[config.mk]
export PLATFORM = ihp-sg13g2
export DESIGN_NAME = led_pwm_pio
export DESIGN_NICKNAME = d
export VERILOG_FILES = /design/src/rtl/led_pwm_pio.sv
export SDC_FILE = /design/constraint.sdc
export NUM_CORES = 1
export LEC_CHECK = 0
export ABC_CLOCK_PERIOD_IN_PS = 1800
export BUFFER_PORTS_ARGS = -buffer_cell sg13g2_buf_1
export CORE_ASPECT_RATIO = 1.1
export CORE_MARGIN = 20
export CORE_UTILIZATION = 48
export DETAILED_ROUTE_END_ITERATION = 12
export HOLD_SLACK_MARGIN = 0.06
export PLACE_DENSITY = 0.68
export SYNTH_ARGS = -nofsm -noshare
export SYNTH_HDL_FRONTEND = slang
export SYNTH_SLANG_ARGS = --single-unit
[constraint.sdc]
create_clock -name clk_clk -period 1.8 [get_ports clk_clk]
set_input_delay 0.09 -clock clk_clk [delete_from_list [all_inputs] [get_ports clk_clk]]
set_output_delay 0.09 -clock clk_clk [all_outputs]
set_load 0.02 [all_outputs]
[src/rtl/led_pwm_pio.sv]
// ----------------------------------------------------------------------------
// led_pwm_pio
//   Avalon-MM slave register block driving WIDTH LED lines. Each channel is
//   either static (DATA bit) or PWM-dimmed against its own DUTY value, all
//   sharing one prescaled PWM timebase.
//
//   Optional feature: define LED_PWM_PIO_BLINK_EN to add the BLINK register
//   and a blink phase that toggles on every PWM period wrap, gating the
//   selected channels off during the odd phase.
//
// Register map (word address):
//   0       DATA[WIDTH-1:0]
//   1       MODE[WIDTH-1:0]     0 = static, 1 = PWM
//   2       PRESCALE[PRESC_BITS-1:0]  (write also restarts the timebase)
//   3       BLINK[WIDTH-1:0]    (only with LED_PWM_PIO_BLINK_EN, else reads 0)
//   4+i     DUTY_i[PWM_BITS-1:0]
//
// Ports:
//   clk_clk        system clock
//   reset_reset_n  synchronous active-low reset
//   avs_address    word address
//   avs_read       read strobe, readdata valid one cycle later
//   avs_write      write strobe
//   avs_writedata  write data
//   avs_readdata   registered read data, held until the next read
//   leds_export    registered LED drive, active high
// ----------------------------------------------------------------------------
module led_pwm_pio #(
    parameter int WIDTH      = 8,
    parameter int PWM_BITS   = 8,
    parameter int PRESC_BITS = 16,
    parameter int ADDR_BITS  = 5
) (
    input  logic                 clk_clk,
    input  logic                 reset_reset_n,
    input  logic [ADDR_BITS-1:0] avs_address,
    input  logic                 avs_read,
    input  logic                 avs_write,
    input  logic [31:0]          avs_writedata,
    output logic [31:0]          avs_readdata,
    output logic [WIDTH-1:0]     leds_export
);

    localparam logic [ADDR_BITS-1:0] A_DATA  = ADDR_BITS'(0);
    localparam logic [ADDR_BITS-1:0] A_MODE  = ADDR_BITS'(1);
    localparam logic [ADDR_BITS-1:0] A_PRESC = ADDR_BITS'(2);
    localparam logic [ADDR_BITS-1:0] A_BLINK = ADDR_BITS'(3);

    logic [WIDTH-1:0]      data_r;
    logic [WIDTH-1:0]      mode_r;
    logic [PRESC_BITS-1:0] presc_r;
    logic [PWM_BITS-1:0]   duty_r [WIDTH];

    logic [PRESC_BITS-1:0] presc_cnt;
    logic [PWM_BITS-1:0]   pwm_cnt;
    logic                  tick;
    logic                  presc_wr;

    logic [31:0]           rd_mux;
    logic [WIDTH-1:0]      led_level;
    logic [WIDTH-1:0]      blink_gate;
    logic [WIDTH-1:0]      leds_p1;

`ifdef LED_PWM_PIO_BLINK_EN
    logic [WIDTH-1:0]      blink_r;
    logic                  blink_phase;
`endif

    // Upper write-data bits beyond the widest register are intentionally dropped.
    logic unused_wdata;
    assign unused_wdata = ^avs_writedata;

    assign presc_wr = avs_write && (avs_address == A_PRESC);
    assign tick     = (presc_cnt == presc_r);

    // ---- Register file -----------------------------------------------------
    always_ff @(posedge clk_clk) begin
        if (!reset_reset_n) begin
            data_r  <= '0;
            mode_r  <= '0;
            presc_r <= '0;
            for (int i = 0; i < WIDTH; i++) duty_r[i] <= '0;
`ifdef LED_PWM_PIO_BLINK_EN
            blink_r <= '0;
`endif
        end else if (avs_write) begin
            if (avs_address == A_DATA)  data_r  <= avs_writedata[WIDTH-1:0];
            if (avs_address == A_MODE)  mode_r  <= avs_writedata[WIDTH-1:0];
            if (avs_address == A_PRESC) presc_r <= avs_writedata[PRESC_BITS-1:0];
`ifdef LED_PWM_PIO_BLINK_EN
            if (avs_address == A_BLINK) blink_r <= avs_writedata[WIDTH-1:0];
`endif
            for (int i = 0; i < WIDTH; i++) begin
                if (avs_address == ADDR_BITS'(4 + i))
                    duty_r[i] <= avs_writedata[PWM_BITS-1:0];
            end
        end
    end

    // Read mux works on pre-write register values, so a same-cycle
    // read/write of one address returns the old contents.
    always_comb begin
        rd_mux = '0;
        if (avs_address == A_DATA)  rd_mux[WIDTH-1:0]      = data_r;
        if (avs_address == A_MODE)  rd_mux[WIDTH-1:0]      = mode_r;
        if (avs_address == A_PRESC) rd_mux[PRESC_BITS-1:0] = presc_r;
`ifdef LED_PWM_PIO_BLINK_EN
        if (avs_address == A_BLINK) rd_mux[WIDTH-1:0]      = blink_r;
`endif
        for (int i = 0; i < WIDTH; i++) begin
            if (avs_address == ADDR_BITS'(4 + i))
                rd_mux[PWM_BITS-1:0] = duty_r[i];
        end
    end

    always_ff @(posedge clk_clk) begin
        if (!reset_reset_n)
            avs_readdata <= '0;
        else if (avs_read)
            avs_readdata <= rd_mux;
    end

    // ---- Timebase: prescaler -> PWM counter -> blink phase ------------------
    always_ff @(posedge clk_clk) begin
        if (!reset_reset_n || presc_wr) begin
            presc_cnt <= '0;
            pwm_cnt   <= '0;
`ifdef LED_PWM_PIO_BLINK_EN
            blink_phase <= 1'b0;
`endif
        end else if (tick) begin
            presc_cnt <= '0;
            pwm_cnt   <= pwm_cnt + PWM_BITS'(1);
`ifdef LED_PWM_PIO_BLINK_EN
            if (pwm_cnt == '1) blink_phase <= ~blink_phase;
`endif
        end else begin
            presc_cnt <= presc_cnt + PRESC_BITS'(1);
        end
    end

    // ---- Channel level and output register (stage p1) ----------------------
    always_comb begin
        for (int i = 0; i < WIDTH; i++)
            led_level[i] = mode_r[i] ? (pwm_cnt < duty_r[i]) : data_r[i];
    end

`ifdef LED_PWM_PIO_BLINK_EN
    assign blink_gate = blink_r & {WIDTH{blink_phase}};
`else
    assign blink_gate = '0;
`endif

    always_ff @(posedge clk_clk) begin
        if (!reset_reset_n)
            leds_p1 <= '0;
        else
            leds_p1 <= led_level & ~blink_gate;
    end

    assign leds_export = leds_p1;

endmodule

==> results of run 1 <==
cells in the final DEF (no fill, tap or decap), types with 16 or more instances in the layout:
master / n
sg13g2_buf_16: 16
sg13g2_o21ai_1: 73
sg13g2_nand3_1: 55
sg13g2_nor2_1: 103
sg13g2_tiehi: 144
sg13g2_buf_1: 128
sg13g2_a22oi_1: 45
sg13g2_a21oi_1: 90
sg13g2_tielo: 16
sg13g2_buf_8: 33
sg13g2_dfrbpq_1: 144
sg13g2_nand2b_1: 50
sg13g2_dlygate4sd3_1: 17
sg13g2_and2_1: 20
sg13g2_a221oi_1: 18
sg13g2_inv_1: 49
sg13g2_nand2_1: 78
sg13g2_nor2b_1: 23
sg13g2_xnor2_1: 27
sequential cells by signal, summed over array words and instances (netlist names):
name / flops
avs_readdata: 16
data_r: 8
duty_r: 64
leds_export: 8
mode_r: 8
presc_cnt: 16
presc_r: 16
pwm_cnt: 8
path summary, 6_finish.rpt:
path | startpoint | end | slack (ps) | depth (start not counted)
hold / removal | reset_reset_n | duty_r[0][23]$_SDFFCE_PN0P_ | 90 | 3
hold reg to reg | avs_readdata[10]$_SDFFE_PN0P_ | avs_readdata[10]$_SDFFE_PN0P_ | 300 | 2
setup / recovery | presc_r[1]$_SDFFE_PN0P_ | pwm_cnt[7]$_SDFFE_PP0P_ | 290 | 6
setup reg to reg | presc_r[1]$_SDFFE_PN0P_ | pwm_cnt[7]$_SDFFE_PP0P_ | 290 | 6
per-stage QoR:
stage,cell area [um^2],util [%],total power [mW],setup WS (ps)
after floorplan,15400,-,4.72,426
after global placement,15700,53.8,4.82,321
after detailed placement,15700,53.8,4.82,295
after CTS,17500,60.2,8.67,291
after global routing,17500,60.2,8.89,200
final,17500,60.2,8.64,289
metal layers:
metal	up-vias	global-route usage [%]	routed length [um]
Metal5	-	0	28
Metal4	3	0.366	1720
Metal3	233	15.8	14500
Metal2	3230	23.2	15500
Metal1	3691	-	-
power breakdown:
part / internal (mW) / total, mW / switching, mW
sequential: 4.39 / 4.43 / 0.0349
combinational: 0.143 / 0.392 / 0.249
clock: 2.66 / 3.82 / 1.16
area by class of cell:
cell class	count	area, um^2
multi-input cells	662	6340
clock buffers	49	1500
flip-flops and latches	144	7050
clock inverters	16	87.1
repair buffers	147	1220
tie cells	160	1160
inverters	33	180
fillers	1564	11600
critical path: cells and delay by family (launching register included):
family,cells,cell delay [ps]
AND/OR/NAND/NOR,4,840
multiplexers,1,180
flip-flops,1,220
XOR/XNOR,1,150
kinds of logic (layout without fill, tap and decap cells):
family | after synthesis | count (layout) | synth area share [%]
AO/OA/AOI/OAI | 226 | 226 | 15.6
XOR/XNOR | 36 | 36 | 3.66
buffers and inverters | 121 | 245 | 6.18
flip-flops | 144 | 144 | 49.4
multiplexers | 10 | 10 | 1.27
other | 2 | 160 | 0.102
AND/OR/NAND/NOR | 390 | 390 | 23.8
what timing repair did:
item | in CTS | in global routing
resized for setup | 0 | 0
hold endpoints to repair | 41 | 0
hold buffers | 17 | 0
==> results_dict.tcl, run 1 <==
set metrics [dict create \
    outcome "finished, violations left" \
    violations_in_the_final_reports "max-fanout violations" \
    floorplan.rows 47 \
    clock_skew_ps 7.86 \
    overall_die_width_um 205 \
    first_iter_violations 421 \
    place.gp.congestion 0.504 \
    synth.distinct_cells 31 \
    post_synth_design_cell_area_um2 14300 \
    timing.hold.ws_ps 95.0 \
    worst_ep_required_time_ps 2050 \
    grt_pass1_vias 7369 \
    synth_most_common_cell "sg13g2_dfrbpq_1" \
    avgSynthCellArea_um2 15.4 \
    maximum_number_of_pins_on_one_net_before_global_route_repair 17 \
    fp.dieH_um 221 \
    number_of_warnings_reported_in_the_yosys_synthesis_log 1 \
    dp_cells 1129 \
    ioPinCount 81 \
    crit_path_start_kind "flop" \
    clkSlewWorstSetupHoldPaths_ps 20 \
    period_share_pct 83.9 \
    post_drt_via_cell_ratio 5.91 \
    timing.setup.tns_ps 0 \
    share_of_post_route_cells_with_drive_strength_above_1_pct 4.95 \
    initial_core_util_pct 49.0 \
    cts_made_buffers 49 \
    cp_slowest_stage_delay_ps 350 \
    antenna-diode-count 0 \
    power.density_cell_area_nw_per_um2 493 \
    rsz_0062_raised_after_global_routing "false" \
    worst_skew_pair.late_latency_ps 370 \
    pre_antenna_drt_iters 4 \
    cts.path.max_buffers 3 \
    root_buffer "sg13g2_buf_8" \
    synth_commonest_cells "sg13g2_dfrbpq_1 (144), sg13g2_nor2_1 (103), sg13g2_a21oi_1 (90), sg13g2_nand2_1 (78), sg13g2_buf_1 (76)" \
    grt_first_pass_wirelength_um 49600 \
    drv_fanout 1 \
    worstMarginPinSlew_ps 461 \
    timing.critical_path.fanout_max 3 \
    wire_per_inst_um 26.3 \
    layout.cells.non_filler 1211 \
    critical_path_capture_point_type "flop" \
    netlist_instances 929 \
    floorplan.tapcells 0 \
    routed-via-count 7157 \
    synth_largest_type_area_fraction_pct 49.4 \
    post-route-drc-count 0 \
    fin_nets 1238 \
    antenna_violating_nets_left 0 \
    grt_use_total_pct 9.63 \
    crit_chain "xnor2_1 > nand4_1 > nor4_2 > nand4_1 > nor3_2 > mux2_1" \
    vdd.ir_drop.worst_mv 7.60 \
    cp_common_cell "sg13g2_nand4_1" \
    leakage_nw 812 \
    max_freq_mhz 662 \
    relSlewSlack_pct 81.6 \
    placeableCoreArea_um2 29200 \
    critPathSlowestCell "sg13g2_nand4_1" \
    cts_num_sinks 144 \
    numPortBuffers 48 \
    die_area_um2 45200 \
    dp_hpwl_um 24300 \
    total_count_of_max_transition_violations_in_the_final_report 0 \
    crit_type "reg -> reg" \
    ys_seq_area_share_pct 49.4 \
    syn_to_layout_area_delta_pct 22.8 \
    finalWirelength_um 31800 \
    grt_antenna_before_repair 0 \
    post-synth-top-area-cell "sg13g2_dfrbpq_1" \
    hp-class "in -> reg" \
    post_synthesis_sequential_element_count 144 \
    cts_tree "built" \
    postSynth.topFlopCell "sg13g2_dfrbpq_1" \
    cts_htree_levels 5 \
    hold_viol 0 \
    crit_path_arrival_time_ps 1760 \
    drv_cap 0 \
    report.final.setup_viol 0 \
    synth_area_leaders "sg13g2_dfrbpq_1 (49%), sg13g2_a21oi_1 (5.7%), sg13g2_nor2_1 (5.2%), sg13g2_o21ai_1 (4.6%), sg13g2_nand2_1 (4.0%)" \
    leftover_overflow_at_the_end_of_global_routing 0 \
    final.min_clock_period_ps 1510 \
    post-cts-setup-buffer-count 0 \
]
(Power assumes the default switching activity.)
==> run 2, diff against run 1 <==
Settings changed: ABC_CLOCK_PERIOD_IN_PS 1800 to 1400.
Clock period 1.8 ns to 1.4 ns, I/O delays scaled along.
==> results_dict.tcl, run 2 (same netlist as run 1, synthesis figures left out) <==
set metrics [dict create \
    outcome "finished, violations left" \
    violations_in_the_final_reports "max-fanout violations" \
    syn_to_layout_area_delta_pct 25.6 \
    drv_fanout 1 \
    first_iter_violations 404 \
    total_count_of_max_transition_violations_in_the_final_report 0 \
    crit_type "reg -> reg" \
    cts_made_buffers 49 \
    maximum_number_of_pins_on_one_net_before_global_route_repair 17 \
    placeableCoreArea_um2 29200 \
    relSlewSlack_pct 84.6 \
    final_common_cell "sg13g2_tiehi" \
    post-route-drc-count 0 \
    clkSlewWorstSetupHoldPaths_ps 30 \
    top_register "duty_r" \
    post_route_core_utilization_pct 61.5 \
    floorplan.rows 47 \
    finalWirelength_um 32500 \
    leakage_nw 795 \
    min_delay_worst_endpoint "duty_r[1][11]$_SDFFCE_PN0P_" \
    share_of_post_route_cells_with_drive_strength_above_1_pct 8.19 \
    overall_die_width_um 205 \
    cts_num_sinks 144 \
    die_area_um2 45200 \
    fin_nets 1273 \
    numPortBuffers 48 \
    report.final.setup_viol 0 \
    drv_cap 0 \
    metal4_wirelength_um 1550 \
    antenna_violating_nets_left 0 \
    cts.path.max_buffers 3 \
    hold_viol 0 \
    vdd.ir_drop.worst_mv 11.7 \
    multi_input_gate_area_in_the_final_layout_um2 6340 \
    worstMarginPinSlew_ps 386 \
    placement.setup.worst_slack_ps 15.0 \
    hold_depth 4 \
    final.min_clock_period_ps 1340 \
    fill_cells 1550 \
    metal2Wirelength_um 16100 \
    worst_ep_required_time_ps 1650 \
    timing.critical_path.fanout_max 3 \
    rsz_0062_raised_after_global_routing "false" \
    floorplan.tapcells 0 \
    pre_antenna_drt_iters 5 \
    dp_cells 1161 \
    hp-class "in -> reg" \
    crit_path_arrival_time_ps 1590 \
    grt_first_pass_wirelength_um 49600 \
    wire_per_inst_um 26.1 \
    crit_chain "xnor2_1 > nand4_1 > nor4_2 > nand4_1 > buf_2 > nor3_2 > mux2_1" \
    power.density_cell_area_nw_per_um2 624 \
    cts_tree "built" \
    routed-wl-metal3_um 14800 \
    fp.dieH_um 221 \
    cts_htree_levels 5 \
    worst_skew_pair.late_latency_ps 370 \
    root_buffer "sg13g2_buf_8" \
    r2r_slack_ps 60 \
    reg2reg_to "pwm_cnt[7]$_SDFFE_PP0P_" \
    cp_slowest_stage_delay_ps 210 \
    layout.cells.most_common_list "sg13g2_tiehi (144), sg13g2_buf_1 (136), sg13g2_dfrbpq_1 (129)" \
    p_total_mw 11.2 \
    hold_path.startpoint "avs_write" \
    layout.cells.non_filler 1246 \
    final_critical_path_setup_slack_ps 61.8 \
    dp_hpwl_um 24800 \
    rr_startpoint "presc_r[7]$_SDFFE_PN0P_" \
    critPathSlowestCell "sg13g2_dfrbpq_1" \
    timing.reg2reg.worst_path_depth 7 \
    place.gp.congestion 0.510 \
    crit_path_start_kind "flop" \
    largest_register_ffs 64 \
    post_drt_via_cell_ratio 5.85 \
    leftover_overflow_at_the_end_of_global_routing 0 \
    grt_pass1_vias 7215 \
    clock_skew_ps 5.88 \
    initial_core_util_pct 49.0 \
    critical_path_capture_point_type "flop" \
    grt_antenna_before_repair 0 \
    antenna-diode-count 0 \
    period_share_pct 95.6 \
    max_freq_mhz 747 \
    timing.setup.tns_ps 0 \
    cp_common_cell "sg13g2_nand4_1" \
    sequential_cell_area_um2 7080 \
    routed-via-count 7289 \
    ioPinCount 81 \
    grt_use_total_pct 9.68 \
]
[run 2: cell count changes in the layout (fill, tap and decap cells not counted), sizes merged]
cell         before  now
buf             179  213
dlygate4sd3      17   18
[run 2: worst max path at each step]
stage,cells past startpoint,slack [ps],from,to
after global placement,7,70,presc_r[9]$_SDFFE_PN0P_,pwm_cnt[7]$_SDFFE_PP0P_
after global routing,7,0.5,presc_r[15]$_SDFFE_PN0P_,pwm_cnt[7]$_SDFFE_PP0P_
after CTS,7,10,presc_r[11]$_SDFFE_PN0P_,pwm_cnt[7]$_SDFFE_PP0P_
after floorplan,7,30,presc_cnt[0]$_SDFF_PP0_,pwm_cnt[7]$_SDFFE_PP0P_
final,7,60,presc_r[7]$_SDFFE_PN0P_,pwm_cnt[7]$_SDFFE_PP0P_
after detailed placement,8,20,reset_reset_n,duty_r[0][24]$_SDFFCE_PN0P_
[run 2: cell type report]
| type | count | area share [%] |
|---|---|---|
| sequential | 144 | 39.5 |
| multi-input combinational | 662 | 35.3 |
| timing repair buffer | 182 | 8.86 |
| clock buffer | 49 | 8.38 |
| tie | 160 | 6.47 |
| inverter | 33 | 1.00 |
| clock inverter | 16 | 0.485 |
[run 2: power by group]
part           total, mW  internal, mW  switching (mW)
Sequential          5.69          5.65          0.0363
Clock               4.94          3.42            1.52
Combinational      0.573         0.228           0.345
[run 2: through the flow]
stage                     hold WS (ps)  area (um^2)
after detailed placement           292        16000
after CTS                          119        17900
after floorplan                    166        15400
final                              133        17900
after global routing               165        17900
after global placement             289        16000
[run 2: critical path, delay by kind of cell (launching register included)]
family	cells	cell delay [ps]
flip-flops	1	210
AND/OR/NAND/NOR	4	590
multiplexers	1	170
buffers and inverters	1	140
XOR/XNOR	1	110
[run 2: what timing repair did]
| action | 4_1_cts | 5_1_grt |
|---|---|---|
| endpoints found under the hold margin | 52 | 0 |
| endpoints found under the setup margin | 0 | 29 |
| setup buffers | 0 | 2 |
| hold buffers | 18 | 0 |
| resized for setup | 0 | 20 |
[run 2: metal layers]
metal,up-vias,track usage (%),share of wire [%]
Metal5,-,0,0.15
Metal1,3754,-,-
Metal2,3289,23.6,50
Metal3,244,15.8,45
Metal4,2,0.277,4.8
==> run 3, diff against run 2 <==
Settings changed: PLACE_DENSITY 0.68 to 0.73.
==> results_dict.tcl, run 3 (same netlist as run 1, synthesis figures left out) <==
set metrics [dict create \
    post_route_core_utilization_pct 61.2 \
    wire_per_inst_um 27.3 \
    dp_hpwl_um 25900 \
    grt_pass1_vias 7277 \
    crit_path_start_kind "flop" \
    timing.setup.tns_ps 0 \
    cp_common_cell "sg13g2_nand4_1" \
    power.density_cell_area_nw_per_um2 625 \
    fill_cells 1530 \
    antenna_violating_nets_left 0 \
    cts_num_sinks 144 \
    leakage_nw 800 \
    placeableCoreArea_um2 29200 \
    metal4_wirelength_um 2700 \
    vdd.ir_drop.worst_mv 13.0 \
    clkSlewWorstSetupHoldPaths_ps 30 \
    grt_use_total_pct 10.0 \
    grt_first_pass_wirelength_um 51100 \
    floorplan.rows 47 \
    die_area_um2 45200 \
    critical_path_capture_point_type "flop" \
    routed-via-count 7535 \
    finalWirelength_um 34000 \
    overall_die_width_um 205 \
    crit_path_arrival_time_ps 1560 \
    drv_cap 0 \
    final_cell_area_um2 17900 \
    root_buffer "sg13g2_buf_8" \
    share_of_post_route_cells_with_drive_strength_above_1_pct 6.67 \
    initial_core_util_pct 49.0 \
    worst_skew_pair.late_latency_ps 370 \
    hp-class "in -> reg" \
    routed-wl-metal3_um 14600 \
    placement.setup.worst_slack_ps -12.9 \
    max_freq_mhz 757 \
    floorplan.tapcells 0 \
    fin_nets 1272 \
    cts_made_buffers 49 \
    place.gp.congestion 0.572 \
    cts.path.max_buffers 3 \
    report.final.setup_viol 0 \
    post-route-drc-count 0 \
    outcome "finished, violations left" \
    leftover_overflow_at_the_end_of_global_routing 0 \
    hold_viol 0 \
    critPathSlowestCell "sg13g2_dfrbpq_1" \
    final_critical_path_setup_slack_ps 79.7 \
    metal2Wirelength_um 16700 \
    cp_slowest_stage_delay_ps 220 \
    pre_antenna_drt_iters 5 \
    clock_skew_ps 16.1 \
    maximum_number_of_pins_on_one_net_before_global_route_repair 17 \
    final_common_cell "sg13g2_buf_1" \
    p_total_mw 11.2 \
    final.min_clock_period_ps 1320 \
    ioPinCount 81 \
    period_share_pct 94.3 \
    fp.dieH_um 221 \
    place_area_um2 15900 \
    crit_type "reg -> reg" \
    largest_register_ffs 64 \
    syn_to_layout_area_delta_pct 25.0 \
    grt_antenna_before_repair 0 \
    crit_chain "xnor2_1 > nand4_1 > nor4_2 > nand4_1 > buf_2 > nor3_2 > mux2_1" \
    drv_fanout 1 \
    top_register "duty_r" \
    timing.critical_path.fanout_max 3 \
    cts_htree_levels 5 \
    rsz_0062_raised_after_global_routing "true" \
    cts_tree "built" \
    worstMarginPinSlew_ps 344 \
    violations_in_the_final_reports "max-fanout violations" \
    numPortBuffers 48 \
    first_iter_violations 571 \
    post_drt_via_cell_ratio 6.05 \
    relSlewSlack_pct 86.3 \
    antenna-diode-count 0 \
    total_count_of_max_transition_violations_in_the_final_report 0 \
    layout.cells.most_common_list "sg13g2_buf_1 (150), sg13g2_tiehi (144), sg13g2_dfrbpq_1 (133)" \
    worst_ep_required_time_ps 1640 \
]
-- run 3: cell count changes in the layout (fill, tap and decap cells not counted) --
cell and change:
sg13g2_buf_1 +14, sg13g2_buf_2 -12, sg13g2_buf_8 -2, sg13g2_dfrbpq_1 +4, sg13g2_dfrbpq_2 -4, sg13g2_dlygate4sd3_1 -1, sg13g2_nor2_1 +1, sg13g2_nor2_2 -1
-- run 3: repair_timing --
item / CTS / global route
setup endpoints to repair: 2 / 17
endpoints found under the hold margin: 44 / 0
setup buffers: 2 / 3
resized for setup: 0 / 12
gates cloned: 0 / 0
hold buffers: 17 / 0
pin swaps: 1 / 10
-- run 3: power breakdown --
part,switching (mW),internal [mW]
logic,0.336,0.205
clock network,1.51,3.42
registers,0.0450,5.65
-- run 3: final cells by class --
cell class	instances	area, um^2	area share (%)
flip-flops and latches	144	7070	39.6
multi-input cells	662	6340	35.5
repair buffers	181	1520	8.50
clock buffers	49	1500	8.42
tie cells	160	1160	6.50
inverters	33	180	1.01
clock inverters	16	87.1	0.488
-- run 3: final timing paths --
| path | from | end | slack, ps | cells after the start |
|---|---|---|---|---|
| worst max register to register | presc_cnt[3]$_SDFF_PP0_ | pwm_cnt[7]$_SDFFE_PP0P_ | 80 | 7 |
| worst min register to register | avs_readdata[13]$_SDFFE_PN0P_ | avs_readdata[13]$_SDFFE_PN0P_ | 290 | 2 |
| worst max-delay path | presc_cnt[3]$_SDFF_PP0_ | pwm_cnt[7]$_SDFFE_PP0P_ | 80 | 7 |
| worst min-delay path | avs_write | duty_r[1][12]$_SDFFCE_PN0P_ | 100 | 3 |
-- run 3: per-stage QoR --
| stage | hold WS, ps | cells |
|---|---|---|
| final | 99.6 | 1245 |
| after global routing | 74.9 | 1245 |
| after CTS | 68.8 | 1242 |
| after detailed placement | 291 | 1158 |
| after global placement | 285 | 1158 |
| after floorplan | 166 | 1087 |
-- run 3: worst max-delay path: cells and delay by family (launching register included) --
kind                   cells  cell delay (ps)
buffers and inverters      1              120
flip-flops                 1              220
XOR/XNOR                   1              110
AND/OR/NAND/NOR            4              570
multiplexers               1              170
-- run 3: layer usage --
layer | up-vias | part of all wire (%) | GRT usage (%)
Metal1 | 3764 | - | -
Metal2 | 3407 | 49 | 24.8
Metal3 | 356 | 43 | 15.2
Metal4 | 8 | 7.9 | 1.32
Metal5 | - | 0.13 | 0
